===== src/rtl/instr_fetch_ctrl.sv =====
// Fetch sequencer: loads the program file into instruction memory, then walks pc through it
// and hands each word to decode over a valid/ready handshake, honouring branch redirects.
module instr_fetch_ctrl #(
    parameter int unsigned ADDR_W    = 9,
    parameter int unsigned INSTR_W   = 16,
    parameter int unsigned MEM_DEPTH = 400,
    parameter int unsigned RESET_PC  = 0
) (
    input  logic               clk,
    input  logic               rst,
    input  logic               mem_fin_file,
    input  logic [INSTR_W-1:0] mem_instr,
    output logic               mem_read_file,
    output logic               mem_read_mem,
    output logic [ADDR_W-1:0]  mem_pos,
    output logic [INSTR_W-1:0] instr_out,
    output logic [ADDR_W-1:0]  instr_pc,
    output logic               instr_valid,
    input  logic               instr_ready,
    input  logic               branch_en,
    input  logic [ADDR_W-1:0]  branch_target,
    output logic [ADDR_W-1:0]  prog_len,
    output logic               done,
    output logic               fetch_err
);

    localparam int unsigned       ADDR_W1 = ADDR_W + 1;
    localparam logic [ADDR_W-1:0] LEN_CAP = ADDR_W'(MEM_DEPTH);
    localparam logic [ADDR_W-1:0] PC_INIT = ADDR_W'(RESET_PC);

    typedef enum logic [2:0] {
        S_LOAD  = 3'd0,
        S_ISSUE = 3'd1,
        S_WAIT  = 3'd2,
        S_VALID = 3'd3,
        S_DONE  = 3'd4
    } state_t;

    state_t               state_q, state_d;
    logic [ADDR_W-1:0]    pc_q, pc_d;
    logic [ADDR_W-1:0]    len_q, len_d;
    logic [INSTR_W-1:0]   out_q, out_d;
    logic [ADDR_W-1:0]    ipc_q, ipc_d;
    logic                 err_q, err_d;
    logic                 load_strobe;
    logic [ADDR_W1-1:0]   pc_inc;

    // State and datapath registers
    always_ff @(posedge clk or negedge rst) begin
        if (!rst) begin
            state_q <= S_LOAD;
            pc_q    <= PC_INIT;
            len_q   <= '0;
            out_q   <= '0;
            ipc_q   <= '0;
            err_q   <= 1'b0;
        end else begin
            state_q <= state_d;
            pc_q    <= pc_d;
            len_q   <= len_d;
            out_q   <= out_d;
            ipc_q   <= ipc_d;
            err_q   <= err_d;
        end
    end

    // Next-state logic; the length cap also silences the file strobe
    always_comb begin
        state_d     = state_q;
        pc_d        = pc_q;
        len_d       = len_q;
        out_d       = out_q;
        ipc_d       = ipc_q;
        err_d       = err_q;
        load_strobe = (state_q == S_LOAD) && !mem_fin_file && (len_q < LEN_CAP);
        pc_inc      = {1'b0, pc_q} + ADDR_W1'(1);

        case (state_q)
            S_LOAD: begin
                if (load_strobe) begin
                    len_d = len_q + ADDR_W'(1);
                end
                if (mem_fin_file) begin
                    state_d = S_ISSUE;
                end else if (len_q >= LEN_CAP) begin
                    err_d   = 1'b1;
                    state_d = S_ISSUE;
                end
            end
            S_ISSUE: begin
                state_d = S_WAIT;
            end
            S_WAIT: begin
                out_d   = mem_instr;
                ipc_d   = pc_q;
                state_d = S_VALID;
            end
            S_VALID: begin
                if (instr_ready) begin
                    pc_d    = pc_inc[ADDR_W-1:0];
                    state_d = (pc_inc >= {1'b0, len_q}) ? S_DONE : S_ISSUE;
                end
            end
            S_DONE: begin
                state_d = S_DONE;
            end
            default: begin
                state_d = S_LOAD;
            end
        endcase

        // Redirect overrides the advance and drops whatever is in flight
        if (branch_en && (state_q == S_ISSUE || state_q == S_WAIT || state_q == S_VALID)) begin
            out_d = out_q;
            ipc_d = ipc_q;
            if (branch_target >= len_q) begin
                err_d   = 1'b1;
                pc_d    = pc_q;
                state_d = S_DONE;
            end else begin
                pc_d    = branch_target;
                state_d = S_ISSUE;
            end
        end
    end

    assign mem_read_file = load_strobe;
    assign mem_read_mem  = (state_q == S_ISSUE);
    assign mem_pos       = pc_q;
    assign instr_out     = out_q;
    assign instr_pc      = ipc_q;
    assign instr_valid   = (state_q == S_VALID);
    assign prog_len      = len_q;
    assign done          = (state_q == S_DONE);
    assign fetch_err     = err_q;

endmodule


===== config.mk =====
export PLATFORM = ihp-sg13g2
export DESIGN_NAME = instr_fetch_ctrl
export DESIGN_NICKNAME = d
export VERILOG_FILES = /design/src/rtl/instr_fetch_ctrl.sv
export SDC_FILE = /design/constraint.sdc
export NUM_CORES = 1
export LEC_CHECK = 0
export BUFFER_PORTS_ARGS = -buffer_cell sg13g2_buf_2
export CORE_MARGIN = 25
export CORE_UTILIZATION = 29
export CTS_BUF_LIST = sg13g2_buf_8
export DETAILED_ROUTE_END_ITERATION = 6
export GPL_ROUTABILITY_DRIVEN = 0
export PLACE_DENSITY = 0.52
export SETUP_SLACK_MARGIN = 0.3
export SLEW_MARGIN = 15
export SYNTH_ARGS = -nofsm -noshare
export SYNTH_HDL_FRONTEND = slang
export SYNTH_SLANG_ARGS = --single-unit

===== constraint.sdc =====
create_clock -name clk -period 2.7 [get_ports clk]
set_input_delay 0.135 -clock clk [delete_from_list [all_inputs] [get_ports clk]]
set_output_delay 0.135 -clock clk [all_outputs]
set_load 0.03 [all_outputs]

==> run summary, run 1 <==
number of global-route vias before repair: 2250
synthesized area: 4545 um^2
final std cells w/o fill: 358
All-Layer GR Usage: 0.04610
post-CTS resize count: 0
FF-to-FF Start: mem_pos[1]$_DFFE_PN0P_
peak supply drop: 5.978 mV
Metal4 GRT Util: 0
Metal3 wire length: 5.341 mm
Metal2 usage: 0.1035
cell count after synthesis: 258
post-synth cell types: 32
Antenna diodes: 0
hold endpoint: instr_out[13]$_DFFE_PN0P_
synth cell count leaders: 47 x dfrbpq_1, 27 x mux2_1, 26 x o21ai_1
clock share of power: 0.136
Cell Int Power: 0.002056 W
# Post-CTS Setup Buffers: 0
YS warnings: 1
Net Count, Synth: 288
port bufs: 77
clock tree buffer depth: 2
Post-Route WL: 10.47 mm
worst slew pin tran: 356.1 ps
Hold Crit Depth: 2
die width: 175.2 um
GR peak layer: Metal2
startpoint types: flip-flop
fmax: 622.9 MHz
share of post-route cells with drive strength above 1: 0.2570
RSZ-0062 raised after global routing: false
# hold bufs at CTS: 0
Critical Path Fanout Max: 7
Worst Clk Skew: 2.603 ps
Period Utilization, post-route: 0.5946
# DRC: 0
time the worst path needs with I/O delays and setup: 1605 ps
die area: 30690 um^2
CTS root buf: buf_8
Slew Limit Fails: 0
flop-to-flop setup slack: 1090 ps
initial antenna violation count: 0
H-Tree Depth: 3
row count: 32
I/O pins: 78
worst hold start: mem_instr[13]
sw frac: 0.3277
crit path cell chain: buf_1 -> nand4_1 -> nor3_2 -> xnor2_1 -> or2_1 -> o21ai_1 -> a21o_1 -> a221oi_1
crit-path leading delay family: simple AND/OR/NAND/NOR gates
setup TNS: 0 ps
ys flop type: dfrbpq_1
clk sinks: 47
hpwl dp: 8.706 mm
Seq/Total Area, Yosys: 0.5066
Post-Syn Area per Cell: 17.62 um^2
Critical Path End Type: flip-flop
buffers and inverters on the worst path: 1
Worst Path Class, Setup: flip-flop to flip-flop
Synth top area share: 0.5066
Routed WL per cell: 29.24 um
Die Y: 175.2 um
first-pass GRT wire length: 15.72 mm
Pre-antenna DRT Iters: 4
most frequent cell after synthesis: dfrbpq_1
vias per cell: 5.969
GRT overflow: 0
Leakage: 619.1 nW
Vias: 2137
Final Net Count: 389
post-synth top area cell: dfrbpq_1
Critical R2R Capture: state_q[0]$_DFFE_PN0P_
Final Hold Vio Count: 0
P per Cell Area: 551.0 nW/um^2
worst path required time: 2730 ps
Starting Density: 0.3022
endpoints failing setup: 0
reported net switching power: 0.001002 W
max-fanout violation count: 0
Core Region: 15040 um^2
Inst Count DP: 348
Comb pwr share: 0.373
Slowest-stage cell, CP: nand4_1
#FFs+latches synth: 47
Iter 0 DRT Violations: 70
area grow syn2layout: 22.12%
largest net degree at the start of global routing: 9
Rel. slew slack: 0.8580
Data arrival, critical path: 1630 ps
DR WL Metal4: 120 um
Crit path largest cell delay: 310 ps
R2R cell count: 8
synth top area cells: dfrbpq_1 51%, mux2_1 11%, o21ai_1 5.2%
CTS tree: done
num tapcells: 0
Design Power: 0.003058 W
run status: finished clean
sequential power share: 0.491
Worst-path clk slew: 30 ps
post-route ant nets: 0
Metal2 WL: 5.005 mm
kind of path behind the tightest hold check: input port to flip-flop
TritonCTS buffer count: 9
Metal3 Use GR: 0.08280
clock latency on the worst-skew pair: 170 ps
Max Cap Violations: 0
cell usage in the layout (no fill, tap or decap), types with 4 or more instances in the layout:
cell / instances
buf_2: 77
dfrbpq_1: 47
mux2_1: 27
o21ai_1: 26
inv_1: 22
buf_1: 20
nand2_1: 17
nand3_1: 15
nand2b_1: 13
nor2_1: 10
a21oi_1: 10
buf_8: 9
xnor2_1: 8
a22oi_1: 6
a221oi_1: 6
and3_1: 5
a21o_1: 5
or2_1: 4
nor3_1: 4
nand4_1: 4
and2_1: 4
xor2_1: 4
cell families after synthesis:
logic type / Yosys count / synth area share
AO/OA/AOI/OAI: 53 / 0.1193
flip-flops: 47 / 0.5066
XOR/XNOR: 12 / 0.03833
multiplexers: 28 / 0.1122
AND/OR/NAND/NOR: 90 / 0.1860
buffers and inverters: 28 / 0.03753
final cells by class:
class,count,area (um^2)
clock buffers,9,212.3
clock inverters,1,5.443
fillers,980,9488
inverters,21,114.3
multi-input cells,183,2072
flip-flops and latches,47,2302
repair buffers,97,843.7
power groups by stage:
stage | clock network (W) | logic, W | registers [W]
after global routing | 0.000453 | 0.00125 | 0.00154
final | 0.000416 | 0.00114 | 0.00150
after detailed placement | 0 | 0.00116 | 0.00152
after CTS | 0.000429 | 0.00117 | 0.00151
after floorplan | 0 | 0.000504 | 0.00174
after global placement | 0 | 0.00115 | 0.00151
state kept, by name, indices dropped and copies added (netlist names):
signal     count
instr_out     16
instr_pc       9
mem_pos        9
prog_len       9
state_q        3
fetch_err      1
worst max path at each step:
| stage | cells after the start | start | endpoint |
|---|---|---|---|
| 2_1_floorplan | 8 | prog_len[4]$_DFFE_PN0P_ | prog_len[8]$_DFFE_PN0P_ |
| 3_3_place_gp | 8 | mem_pos[0]$_DFFE_PN0P_ | state_q[0]$_DFFE_PN0P_ |
| 3_5_place_dp | 8 | mem_pos[1]$_DFFE_PN0P_ | state_q[0]$_DFFE_PN0P_ |
| 4_1_cts | 8 | mem_pos[1]$_DFFE_PN0P_ | state_q[0]$_DFFE_PN0P_ |
| 5_1_grt | 8 | mem_pos[1]$_DFFE_PN0P_ | state_q[0]$_DFFE_PN0P_ |
| 6_report | 8 | mem_pos[1]$_DFFE_PN0P_ | state_q[0]$_DFFE_PN0P_ |
routing by layer:
metal	vias up	part of all wire
Metal1	1154	-
Metal5	-	0
Metal3	33	0.51
Metal4	0	0.011
Metal2	950	0.48
through the flow:
stage / hold slack, ps / setup slack [ps] / area (um^2) / utilization
after global routing: 136.3 / 982.0 / 5550 / 0.3691
after floorplan: 232.0 / 1228 / 4545 / -
after detailed placement: 276.9 / 1121 / 5333 / 0.3546
after CTS: 141.6 / 1109 / 5550 / 0.3691
final: 154.4 / 1095 / 5550 / 0.3691
after global placement: 271.7 / 1187 / 5333 / 0.3546
Note: power is estimated with default switching activity, not from simulation.
==> run 2, diff against run 1 <==
PLACE_DENSITY = 0.54   (was 0.52)
clock period = 1.3 ns   (was 2.7 ns; I/O delays follow)
==> run 2 against run 1 <==
  * Global-route usage is 0.42 points higher
  * Sequential share of layout area is 4.8 points lower
  * Combinational power is 150% higher
  * Core utilization is 5.0 points higher
  * Worst hold slack worse by 77 ps
  * Highest routed layer unchanged
  * First-iteration DRC count is 140% higher
  * Total power is 120% higher
  * The flow now finishes with violations (negative setup slack)
  * Fmax is 21% higher
==> run summary, run 2 (synthesis gave the netlist of run 1 again) <==
Pre-antenna DRT Iters: 4 (unchanged)
Comb pwr share: 0.413 (+0.040)
Iter 0 DRT Violations: 168 (+140%)
initial antenna violation count: 0 (unchanged)
number of global-route vias before repair: 2531 (+12%)
port bufs: 77 (unchanged)
sequential power share: 0.452 (-0.039)
worst slew pin tran: 234.7 ps (-121.5 ps)
placed cell area: 5723 um^2 (+7.3%)
Worst Path Class, Setup: flip-flop to flip-flop
Slew Limit Fails: 0 (unchanged)
fill count: 964 (-1.6%)
first-pass GRT wire length: 17.42 mm (+11%)
Worst Clk Skew: 4.213 ps (+1.611 ps)
# DRC: 0 (unchanged)
I/O pins: 78 (unchanged)
run status: finished with violations
TritonCTS buffer count: 9 (unchanged)
All-Layer GR Usage: 0.05030 (+0.004197)
crit path cell chain: or2_1 -> nor3_2 -> buf_2 -> nor2b_2 -> and3_1 -> and3_2 -> buf_1 -> nand3_1 -> xnor2_1
CTS tree: done
Starting Density: 0.3022 (unchanged)
commonest cells after routing, fill and taps aside: 91 x buf_2, 64 x buf_1, 39 x dfrbpq_1
max-fanout violation count: 0 (unchanged)
Final Hold Vio Count: 0 (unchanged)
Leakage: 577.6 nW (-6.7%)
H-Tree Depth: 3 (unchanged)
P per Cell Area: 1082 nW/um^2 (+96%)
Design Power: 0.006825 W (+120%)
die area: 30690 um^2 (unchanged)
Period Utilization, post-route: 1.024 (+0.4290)
post-route ant nets: 0 (unchanged)
Data arrival, critical path: 1380 ps (-250 ps)
vias per cell: 5.492 (-8.0%)
Post-Route WL: 11.47 mm (+9.6%)
clk sinks: 47 (unchanged)
share of post-route cells with drive strength above 1: 0.3210 (+0.06403)
Core Region: 15040 um^2 (unchanged)
Routed WL per cell: 26.48 um (-9.4%)
GRT overflow: 0 (unchanged)
Cell Int Power: 0.004588 W (+120%)
Crit path largest cell delay: 180 ps (-130 ps)
Slowest-stage cell, CP: dfrbpq_2
startpoint types: flip-flop
num tapcells: 0 (unchanged)
reported net switching power: 0.002237 W (+120%)
Vias: 2378 (+11%)
Rel. slew slack: 0.9064 (+0.04844)
failing checks: negative setup slack
Final Net Count: 458 (+18%)
max reg flops: 16 (unchanged)
Max Cap Violations: 0 (unchanged)
endpoints failing setup: 4 (+4)
RSZ-0062 raised after global routing: true
die width: 175.2 um (unchanged)
Critical Path Fanout Max: 3 (-4)
fmax: 751.5 MHz (+21%)
setup TNS: -69.96 ps (-69.96 ps)
largest net degree at the start of global routing: 9 (unchanged)
worst path required time: 1350 ps (-1380 ps)
Antenna diodes: 0 (unchanged)
buffers and inverters on the worst path: 2 (+1)
post-route cell area: 6309 um^2 (+14%)
Final Util: 0.4195 (+0.05043)
# hold bufs at CTS: 0 (unchanged)
Hold WS: 77.36 ps (-77.06 ps)
Die Y: 175.2 um (unchanged)
PnR worst setup slack: -30.65 ps (-1125 ps)
sw frac: 0.3278 (about the same)
row count: 32 (unchanged)
commonest non-fill, non-tap cell in the layout: buf_2
crit-path leading delay family: simple AND/OR/NAND/NOR gates
time the worst path needs with I/O delays and setup: 1331 ps (-274.8 ps)
CTS root buf: buf_8
hpwl dp: 9.301 mm (+6.8%)
clock share of power: 0.136 (about the same)
Critical Path End Type: flip-flop
Worst-path clk slew: 30 ps (about the same)
peak supply drop: 16.89 mV (+180%)
kind of path behind the tightest hold check: input port to flip-flop
area grow syn2layout: 38.80%
clock tree buffer depth: 2 (unchanged)
clock latency on the worst-skew pair: 170 ps (about the same)
-- run 2: power by group through the flow --
stage	logic, W	clock network (W)	registers, W
CTS	0.00277	0.000943	0.00309
floorplan	0.00109	0	0.00364
global route	0.00306	0.00101	0.00315
detailed placement	0.00265	0	0.00311
global placement	0.00264	0	0.00308
finish	0.00282	0.000925	0.00308
-- run 2: final timing paths --
kind,from,slack (ps),end,depth (start not counted)
max,state_q[0]$_DFFE_PN0P_,-30,prog_len[6]$_DFFE_PN0P_,9
min,branch_target[0],80,mem_pos[0]$_DFFE_PN0P_,3
max reg2reg,state_q[0]$_DFFE_PN0P_,-30,prog_len[6]$_DFFE_PN0P_,9
min reg2reg,instr_pc[1]$_DFFE_PN0P_,280,instr_pc[1]$_DFFE_PN0P_,2
max in group asynchronous,rst,790,mem_pos[4]$_DFFE_PN0P_,3
min in group asynchronous,rst,130,prog_len[0]$_DFFE_PN0P_,1
-- run 2: timing repair --
item / in CTS / in global routing
setup buffers: 18 / 10
pin swaps: 11 / 13
resized for setup: 13 / 15
setup endpoints to repair: 39 / 46
-- run 2: cell type report --
class	count	area [um^2]	area share
clock inverter	7	38.10	0.006040
multi-input combinational	183	2130	0.3376
inverter	21	116.1	0.01841
sequential	47	2317	0.3673
clock buffer	9	212.3	0.03365
timing repair buffer	166	1495	0.2370
-- run 2: tightest hold or removal path: stages --
cell and delay, ps:
buf_2 60, nand2_1 30, o21ai_1 50
-- run 2: per-layer routing --
layer   vias to the layer above  wire length, um  global-route usage
Metal3                       27             5304             0.08573
Metal2                     1056             6037              0.1188
Metal5                        -                0                   0
Metal4                        0              126                   0
Metal1                     1295                -                   -
-- run 2: through the flow --
step           cells  setup slack (ps)
2_1_floorplan    258            -65.24
3_3_place_gp     389             32.05
3_5_place_dp     389            -35.51
4_1_cts          423             33.61
5_1_grt          433            -131.9
6_report         433            -30.65
==> run 3, diff against run 2 <==
BUFFER_PORTS_ARGS = -buffer_cell sg13g2_buf_4   (was -buffer_cell sg13g2_buf_2)
==> run 3 against run 2 <==
  * The flow now finishes without violations
  * First-iteration DRC count down 49%
  * Non-clock buffer count down 15
  * Final cell count down 3.5%
  * Critical endpoint is now state_q[0]$_DFFE_PN0P_
  * Highest routed layer unchanged
==> run summary, run 3 (synthesis gave the netlist of run 1 again) <==
run status: finished clean
fmax: 783.0 MHz (+4.2%)
Worst-path clk slew: 30 ps (about the same)
Max Cap Violations: 0 (unchanged)
max reg flops: 16 (unchanged)
Period Utilization, post-route: 0.9824 (-0.04115)
P per Cell Area: 1069 nW/um^2 (-1.2%)
sequential power share: 0.438 (-0.014)
Worst Path Class, Setup: flip-flop to flip-flop
Critical Path Fanout Max: 6 (+3)
max-fanout violation count: 0 (unchanged)
number of global-route vias before repair: 2482 (-1.9%)
TritonCTS buffer count: 9 (unchanged)
startpoint types: flip-flop
flop-to-flop setup slack: 20 ps (+50 ps)
largest net degree at the start of global routing: 9 (unchanged)
# DRC: 0 (unchanged)
Final Util: 0.4396 (+0.02003)
peak supply drop: 14.31 mV (-15%)
reported net switching power: 0.002245 W (+0.37%)
Pre-antenna DRT Iters: 4 (unchanged)
GRT overflow: 0 (unchanged)
num tapcells: 0 (unchanged)
post-route ant nets: 0 (unchanged)
clock share of power: 0.132 (-0.004)
commonest non-fill, non-tap cell in the layout: buf_4
Comb pwr share: 0.430 (+0.017)
Metal2 WL: 5.683 mm (-5.9%)
hpwl dp: 9.265 mm (-0.38%)
die area: 30690 um^2 (unchanged)
Post-Place Worst Slack: 11.94 ps (+47.45 ps)
clock tree buffer depth: 2 (unchanged)
I/O pins: 78 (unchanged)
Starting Density: 0.3022 (unchanged)
R2R cell count: 8 (-1)
CTS tree: done
Data arrival, critical path: 1320 ps (-60 ps)
area grow syn2layout: 45.43%
setup TNS: 0 ps (+69.96 ps)
CTS root buf: buf_8
Core Region: 15040 um^2 (unchanged)
worst slew pin tran: 239.4 ps (+4.761 ps)
# hold bufs at CTS: 0 (unchanged)
port bufs: 77 (unchanged)
Cell Int Power: 0.004823 W (+5.1%)
FF-to-FF Start: mem_pos[2]$_DFFE_PN0P_
Slew Limit Fails: 0 (unchanged)
Post-Route WL: 11.21 mm (-2.3%)
commonest cells after routing, fill and taps aside: 81 x buf_4, 50 x buf_1, 38 x dfrbpq_1
Rel. slew slack: 0.9045 (-0.001899)
PnR worst setup slack: 22.84 ps (+53.49 ps)
Final Hold Vio Count: 0 (unchanged)
row count: 32 (unchanged)
first-pass GRT wire length: 16.92 mm (-2.9%)
RSZ-0062 raised after global routing: true
vias per cell: 5.620 (+2.3%)
sw frac: 0.3176 (-0.01012)
kind of path behind the tightest hold check: input port to async pin
final std cells w/o fill: 418 (-3.5%)
clk sinks: 47 (unchanged)
Iter 0 DRT Violations: 86 (-49%)
Antenna diodes: 0 (unchanged)
Die Y: 175.2 um (unchanged)
All-Layer GR Usage: 0.04956 (-0.0007312)
Vias: 2349 (-1.2%)
endpoints failing setup: 0 (-4)
Leakage: 571.4 nW (-1.1%)
H-Tree Depth: 3 (unchanged)
Design Power: 0.007068 W (+3.6%)
Routed WL per cell: 26.81 um (+1.2%)
Metal3 wire length: 5.365 mm (+1.2%)
die width: 175.2 um (unchanged)
Final Net Count: 443 (-3.3%)
time the worst path needs with I/O delays and setup: 1277 ps (-53.49 ps)
Worst Clk Skew: 2.477 ps (-1.737 ps)
Critical Path End Type: flip-flop
worst path required time: 1340 ps (about the same)
initial antenna violation count: 0 (unchanged)
share of post-route cells with drive strength above 1: 0.3206 (-0.0004420)
clock latency on the worst-skew pair: 180 ps (about the same)
Critical R2R Capture: state_q[0]$_DFFE_PN0P_
Inst Count DP: 391 (+0.51%)
DR WL Metal4: 158 um (+25%)
highest routed layer: Metal4
run 3: changes by cell type in the layout (fill, tap and decap cells not counted), sizes merged:
cell	before	now
buf	175	160
run 3: worst max-delay path by stage:
stage | to | startpoint | slack (ps)
5_1_grt | state_q[0]$_DFFE_PN0P_ | mem_pos[2]$_DFFE_PN0P_ | -80
2_1_floorplan | prog_len[8]$_DFFE_PN0P_ | state_q[1]$_DFFE_PN0P_ | -70
3_3_place_gp | state_q[0]$_DFFE_PN0P_ | mem_pos[0]$_DFFE_PN0P_ | 30
3_5_place_dp | state_q[0]$_DFFE_PN0P_ | mem_pos[0]$_DFFE_PN0P_ | 10
6_report | state_q[0]$_DFFE_PN0P_ | mem_pos[2]$_DFFE_PN0P_ | 20
4_1_cts | state_q[0]$_DFFE_PN0P_ | mem_pos[2]$_DFFE_PN0P_ | 30
run 3: what timing repair did:
action | in CTS | in global routing
pin swaps | 7 | 7
resized for setup | 17 | 14
setup buffers | 5 | 6
endpoints found under the setup margin | 35 | 39
run 3: through the flow:
stage | cell area, um^2 | hold slack (ps)
after floorplan | 4616 | 162.0
after global placement | 6138 | 241.3
after detailed placement | 6138 | 248.0
after CTS | 6496 | 65.87
after global routing | 6610 | 59.93
final | 6610 | 79.00
run 3: area by class of cell:
cell class	instances	area [um^2]
timing repair buffer	151	1814
sequential	47	2319
clock buffer	9	212.3
multi-input combinational	183	2110
fill	930	8428
inverter	21	116.1
clock inverter	7	38.10
run 3: power by group through the flow:
stage	clock [W]	combinational [W]	sequential, W
after detailed placement	0	0.00293	0.00311
final	0.000931	0.00304	0.00310
after global routing	0.00101	0.00329	0.00316
after CTS	0.000955	0.00301	0.00310
after global placement	0	0.00293	0.00310
after floorplan	0	0.00109	0.00364
run 3: critical path, stage by stage, from the launching register on:
cell and delay [ps]:
dfrbpq_2 200, buf_2 80, mux2_2 130, o21ai_1 60, a22oi_1 110, a221oi_1 100
or4_1 200, a21o_1 130, a221oi_1 110
run 3: metal layers:
| metal | vias up | GRT usage |
|---|---|---|
| Metal1 | 1266 | - |
| Metal2 | 1054 | 0.1162 |
| Metal3 | 29 | 0.08516 |
| Metal4 | 0 | 0 |
| Metal5 | - | 0 |
